File: src/rtl/sorter_pkg.sv
// Shared types for the bitonic merge sorter.
// Tuples carry an ordered (lo, hi) element pair.
package sorter_pkg;

    localparam int ELEM_W = 128;

    typedef struct packed {
        logic [ELEM_W-1:0] hi;
        logic [ELEM_W-1:0] lo;
    } tuple_t;

    typedef enum logic [1:0] {
        LOAD,
        ISSUE,
        WAIT,
        FLUSH
    } merge_state_t;

    function automatic logic tuple_lt(
        input tuple_t a,
        input tuple_t b
    );
        return a.lo < b.lo;
    endfunction

endpackage

File: src/rtl/merge_head_select.sv
// Chooses which stream head feeds the merge next.
// Ties go to stream A so equal keys keep stream order.
module merge_head_select
    import sorter_pkg::*;
#(
    parameter int DATA_WIDTH = 128
) (
    input  logic [2*DATA_WIDTH-1:0] a_head,
    input  logic [2*DATA_WIDTH-1:0] b_head,
    input  logic                    a_valid,
    input  logic                    b_valid,
    input  logic                    a_done,
    input  logic                    b_done,
    output logic                    pick_valid,
    output logic                    pick_b
);

    tuple_t a_t;
    tuple_t b_t;

    always_comb begin
        a_t = '0;
        b_t = '0;
        a_t.lo[DATA_WIDTH-1:0] = a_head[DATA_WIDTH-1:0];
        a_t.hi[DATA_WIDTH-1:0] = a_head[2*DATA_WIDTH-1:DATA_WIDTH];
        b_t.lo[DATA_WIDTH-1:0] = b_head[DATA_WIDTH-1:0];
        b_t.hi[DATA_WIDTH-1:0] = b_head[2*DATA_WIDTH-1:DATA_WIDTH];
    end

    // Two live streams must both present a head before comparing
    always_comb begin
        pick_valid = 1'b0;
        pick_b     = 1'b0;
        unique case ({a_done, b_done})
            2'b00: begin
                pick_valid = a_valid & b_valid;
                pick_b     = tuple_lt(b_t, a_t);
            end
            2'b10: begin
                pick_valid = b_valid;
                pick_b     = 1'b1;
            end
            2'b01: begin
                pick_valid = a_valid;
            end
            default: begin
                pick_valid = 1'b0;
            end
        endcase
    end

endmodule

File: src/rtl/merge_2_ctrl.sv
// Sequencer feeding a 2-wide bitonic merge network from two
// sorted tuple streams; one tuple in flight at a time.
module merge_2_ctrl
    import sorter_pkg::*;
#(
    parameter int DATA_WIDTH = 128
) (
    input  logic                    i_clk,
    input  logic                    i_rst_n,
    input  logic [2*DATA_WIDTH-1:0] i_a_data,
    input  logic                    i_a_valid,
    input  logic                    i_a_last,
    output logic                    o_a_ready,
    input  logic [2*DATA_WIDTH-1:0] i_b_data,
    input  logic                    i_b_valid,
    input  logic                    i_b_last,
    output logic                    o_b_ready,
    output logic [2*DATA_WIDTH-1:0] o_net_elems_0,
    output logic [2*DATA_WIDTH-1:0] o_net_elems_1,
    output logic                    o_net_stall,
    output logic                    o_net_switch_output,
    input  logic [2*DATA_WIDTH-1:0] i_net_elems_0,
    input  logic [2*DATA_WIDTH-1:0] i_net_elems_1,
    input  logic                    i_net_stall,
    input  logic                    i_net_switch_output,
    output logic [2*DATA_WIDTH-1:0] o_data,
    output logic                    o_valid,
    input  logic                    i_ready,
    output logic                    o_done
);

    localparam int TW = 2 * DATA_WIDTH;

    merge_state_t  state;
    logic [TW-1:0] fb;
    logic [TW-1:0] pick;
    logic          a_done;
    logic          b_done;
    logic          pick_valid;
    logic          pick_b;
    logic          pick_last;
    logic          other_done;
    logic          out_free;
    logic          pending;

    merge_head_select #(
        .DATA_WIDTH(DATA_WIDTH)
    ) u_sel (
        .a_head    (i_a_data),
        .b_head    (i_b_data),
        .a_valid   (i_a_valid),
        .b_valid   (i_b_valid),
        .a_done    (a_done),
        .b_done    (b_done),
        .pick_valid(pick_valid),
        .pick_b    (pick_b)
    );

    assign pick       = pick_b ? i_b_data : i_a_data;
    assign pick_last  = pick_b ? i_b_last : i_a_last;
    assign other_done = pick_b ? a_done : b_done;
    assign out_free   = !o_valid || i_ready;
    // Pop strobes are registered, so the head is stale while one is out
    assign pending    = o_a_ready | o_b_ready;

    always_ff @(posedge i_clk) begin
        if (!i_rst_n) begin
            state               <= LOAD;
            fb                  <= '0;
            a_done              <= 1'b0;
            b_done              <= 1'b0;
            o_a_ready           <= 1'b0;
            o_b_ready           <= 1'b0;
            o_net_elems_0       <= '0;
            o_net_elems_1       <= '0;
            o_net_stall         <= 1'b1;
            o_net_switch_output <= 1'b0;
            o_data              <= '0;
            o_valid             <= 1'b0;
            o_done              <= 1'b0;
        end else begin
            o_a_ready           <= 1'b0;
            o_b_ready           <= 1'b0;
            o_net_stall         <= 1'b1;
            o_net_switch_output <= 1'b0;
            o_done              <= 1'b0;
            if (o_valid && i_ready)
                o_valid <= 1'b0;
            unique case (state)
                LOAD: begin
                    if (pick_valid && !pending) begin
                        fb        <= pick;
                        o_a_ready <= !pick_b;
                        o_b_ready <= pick_b;
                        if (pick_last) begin
                            a_done <= a_done | !pick_b;
                            b_done <= b_done | pick_b;
                        end
                        state <= ISSUE;
                    end
                end
                ISSUE: begin
                    if (a_done && b_done) begin
                        state <= FLUSH;
                    end else if (pick_valid && !pending && out_free) begin
                        o_net_elems_0       <= pick;
                        o_net_elems_1       <= fb;
                        o_net_stall         <= 1'b0;
                        o_net_switch_output <= pick_last && other_done;
                        o_a_ready           <= !pick_b;
                        o_b_ready           <= pick_b;
                        if (pick_last) begin
                            a_done <= a_done | !pick_b;
                            b_done <= b_done | pick_b;
                        end
                        state <= WAIT;
                    end
                end
                WAIT: begin
                    if (!i_net_stall) begin
                        o_data  <= i_net_elems_0;
                        o_valid <= 1'b1;
                        fb      <= i_net_elems_1;
                        if ((a_done && b_done) || i_net_switch_output)
                            state <= FLUSH;
                        else
                            state <= ISSUE;
                    end
                end
                FLUSH: begin
                    if (out_free) begin
                        o_data  <= fb;
                        o_valid <= 1'b1;
                        o_done  <= 1'b1;
                        a_done  <= 1'b0;
                        b_done  <= 1'b0;
                        state   <= LOAD;
                    end
                end
                default: state <= LOAD;
            endcase
        end
    end

endmodule

File: config.mk
export PLATFORM = ihp-sg13g2
export DESIGN_NAME = merge_2_ctrl
export DESIGN_NICKNAME = d
export VERILOG_FILES = /design/src/rtl/sorter_pkg.sv /design/src/rtl/merge_head_select.sv /design/src/rtl/merge_2_ctrl.sv
export SDC_FILE = /design/constraint.sdc
export NUM_CORES = 2
export LEC_CHECK = 0
export ABC_AREA = 1
export BUFFER_PORTS_ARGS = -buffer_cell sg13g2_buf_2
export CAP_MARGIN = 25
export CORE_AREA = 20 20 599 602
export CTS_CLUSTER_SIZE = 7
export DETAILED_ROUTE_END_ITERATION = 12
export DIE_AREA = 0 0 619 622
export GPL_TIMING_DRIVEN = 0
export PLACE_DENSITY = 0.5
export REMOVE_ABC_BUFFERS = 1
export SKIP_CTS_REPAIR_TIMING = 1
export SLEW_MARGIN = 20
export SYNTH_ARGS = -nofsm -noshare
export SYNTH_HDL_FRONTEND = slang
export SYNTH_SLANG_ARGS = --single-unit
File: constraint.sdc
create_clock -name i_clk -period 2.8 [get_ports i_clk]
set_input_delay 0.28 -clock i_clk [delete_from_list [all_inputs] [get_ports i_clk]]
set_output_delay 0.28 -clock i_clk [all_outputs]
set_load 0.02 [all_outputs]
==> results.toml <==
[outcome]
status = "finished, violations left"
violations = "max-fanout violations"

[clocking]
htreeDepth = 5
tritoncts = "built"
cts_sinks = 1034
cts_buffers = 197
path_clk_slew_ps = 20
clk_latency_ps = 450
clock_path_buffers = 4
cts-root-buf = "buf_16"

[sta]
worst_slew_pin_slew_ps = 485
drv_fanout = 1
setup_tns_ps = 0
setup-violations-final = 0
skew_ps = 15.0
fmax_mhz = 357
min_period_over_period_pct = 100
setup_ws_ps = 1.25
slew_headroom_pct = 80.7
hold_violations = 0
final_max_slew_viol_count = 0
whs_ps = 130
period_needed_ps = 2800

[route]
wire_per_inst_um = 38.8
vias = 61400
first_iter_violations = 3718
dr.pass1.iters = 5
vias_per_cell = 5.68
wl_metal4_um = 17100
routed_wl_um = 419000
wl_metal3_um = 194000
metal2_length_um = 208000
drc = 0
top_layer = "Metal5"
ant_nets = 0

[worst_setup_path]
crit_type = "primary input to flip-flop"
cp-startpoint = "i_a_data[106]"
r2r_setup_slack_ps = 220
crit_top_cell = "o21ai_1"
cp_data_arrival_time_ps = 3120
slowest_delay_ps = 420
crit_end = "o_net_elems_0[228]$_SDFFE_PN0P_"
cp_cell_sequence = "dlygate4sd3_1 -> buf_2 -> o21ai_1 -> nor3_1 -> a22oi_1 -> nor2_1 -> nor3_1 -> o21ai_1 -> o21ai_1 -> nand3b_1 -> nor2_1 -> nand2_2 -> nand2_2 -> buf_2 -> buf_4 -> buf_1 -> nand2_1 -> o21ai_1 -> dlygate4sd3_1 -> a21oi_1"
slowest_stage = "dlygate4sd3_1"
path_max_fanout = 8
startpoint_type = "primary input"
crit_required_ps = 3120
regToRegEndpoint = "fb[139]$_SDFFE_PN0P_"
end_kind = "flip-flop"
r2r_start = "state[1]$_SDFFE_PN0P_"
ff2ff_path_depth = 18

[global_routing]
grt_pass1_wl_um = 544000
grt_pass1_vias = 58200
track_usage_pct = 13.1
antenna_found_initial = 8
grt_overflow_total = 0
grt_max_degree = 17

[floorplan]
nWellTaps = 0
core-area_um2 = 335000
chipWidth_um = 619
die_y_um = 622
ios = 1807
start_util_pct = 30.2
die-area_um2 = 385000
core.rowCount = 153

[pwr]
p_comb_share_pct = 29.3
p_per_area_nw_per_um2 = 416
pwr-share-seq_pct = 44.0
p_switching_uw = 18700
leakagePower_uw = 12.6
swShare_pct = 30.7
ir_worst_vdd_mv = 12.6
p_int_uw = 42300
pwr-share-clk_pct = 26.7

[layout]
multi_input_area_um2 = 40000
drive_gt1_share_pct = 26.6
fin_util_pct = 43.9
fin_nets = 11800
syn_to_final_growth_pct = 45.5
regArea_um2 = 50700
fillers = 20800

[place]
place.detailed.hpwl_um = 351000
routabilityCongestion = 0.630
io_buffers = 1806
pre_cts_ws_ps = -1870

[synthesis]
yosysSeqAreaShare_pct = 50.2
yosys_warnings = 1
ys.flop_type = "dfrbpq_1"
synth_cell_types = 38
syn_inst = 6757
avgSynthCellArea_um2 = 14.9
syn_area_um2 = 101000
ys_ff_latch = 1034

[run]
maxCapViolations = 0

[min_path]
hold_path.class = "primary input to flip-flop"
[power by group through the flow]
stage	Clock (uW)	Sequential (uW)	Combinational (uW)
after detailed placement	0	27000	16800
after global routing	17000	27100	19500
final	16300	26900	17900
after global placement	0	22400	11800
after floorplan	0	24200	9360
after CTS	16400	26900	16900
[registers in the layout, indices dropped and copies added (netlist names)]
name,flops
o_done,1
o_a_ready,1
o_net_elems_0,256
o_net_stall,1
o_valid,1
o_net_switch_output,1
state,2
o_net_elems_1,256
a_done,1
o_data,256
o_b_ready,1
b_done,1
fb,256
[metrics by stage]
stage / instances / power [uW] / instance area (um^2)
floorplan: 7244 / 33600 / 103000
global placement: 9050 / 34200 / 119000
detailed placement: 9876 / 43800 / 125000
CTS: 10100 / 60100 / 135000
global route: 10800 / 63600 / 147000
finish: 10800 / 61100 / 147000
[Yosys cell counts, types with 7 or more instances]
master / n / area [um^2]
a21oi_1: 1335 / 12100
a22oi_1: 51 / 553
nor2_1: 351 / 2550
buf_8: 9 / 212
a21oi_2: 236 / 3430
nor4_1: 10 / 109
o21ai_1: 1075 / 9750
and2_1: 7 / 63.5
nand4_1: 8 / 87.1
nor3_1: 18 / 163
inv_1: 860 / 4680
inv_2: 10 / 72.6
buf_2: 79 / 717
dfrbpq_1: 1034 / 50700
a221oi_1: 7 / 102
buf_16: 30 / 1360
nand2b_1: 31 / 281
nand2_2: 478 / 5200
buf_4: 26 / 377
nor2b_1: 28 / 254
nand3b_1: 8 / 102
nand2_1: 595 / 4320
nor2b_2: 11 / 140
nand3_1: 18 / 163
buf_1: 402 / 2920
[cell type report]
type / count / share of cell area, %
sequential: 1034 / 34.5
multi-input combinational: 4302 / 27.2
timing repair buffer: 3350 / 23.4
clock buffer: 209 / 6.46
tie: 1034 / 5.11
inverter: 874 / 3.27
antenna: 3 / 0.0111
clock inverter: 1 / 0.00494
[cells by family (layout without fill, tap and decap cells)]
| logic type | after synthesis | after routing | synth area share [%] |
|---|---|---|---|
| buffers and inverters | 1420 | 4434 | 10.3 |
| AND/OR/NAND/NOR | 1587 | 1587 | 13.7 |
| AO/OA/AOI/OAI | 2709 | 2709 | 25.8 |
| XOR/XNOR | 6 | 6 | 0.0863 |
| flip-flops | 1034 | 1034 | 50.2 |
| other | 1 | 1037 | 0.00719 |
[worst min path at each step]
stage                         startpoint                              end  slack [ps]  depth (start not counted)
CTS                   i_net_elems_0[155]         o_data[155]$_SDFFE_PN0P_        -160                          3
detailed placement  fb[112]$_SDFFE_PN0P_  o_net_elems_1[112]$_SDFFE_PN0P_         290                          2
floorplan             fb[0]$_SDFFE_PN0P_    o_net_elems_1[0]$_SDFFE_PN0P_         280                          2
finish                i_net_elems_1[119]             fb[119]$_SDFFE_PN0P_         130                          5
global route               i_a_data[129]  o_net_elems_0[129]$_SDFFE_PN0P_          -8                          3
global placement    fb[130]$_SDFFE_PN0P_  o_net_elems_1[130]$_SDFFE_PN0P_         290                          2
[layer usage]
metal,global-route usage (%),vias to the layer above
Metal1,-,30100
Metal2,30.5,29400
Metal3,22.3,1875
Metal4,0.387,36
Metal5,0,-
[cells in the final DEF (no fill, tap or decap), drive strengths merged, types with 7 or more instances in the layout]
cell            n
nor3           23
nor2b          39
a221oi          7
buf          2852
nor4           16
a21oi        1571
inv           875
o21ai        1075
nand2b         33
tiehi        1034
dfrbpq       1034
dlygate4sd3   707
nor2          357
a22oi          51
nand3b          8
and2            7
nand3          18
nand4           8
nand2        1073
[critical path: cells and delay by family]
family | cells | cell delay (ps)
AO/OA/AOI/OAI | 6 | 550
AND/OR/NAND/NOR | 8 | 850
buffers and inverters | 6 | 1430
(Power assumes the default switching activity.)
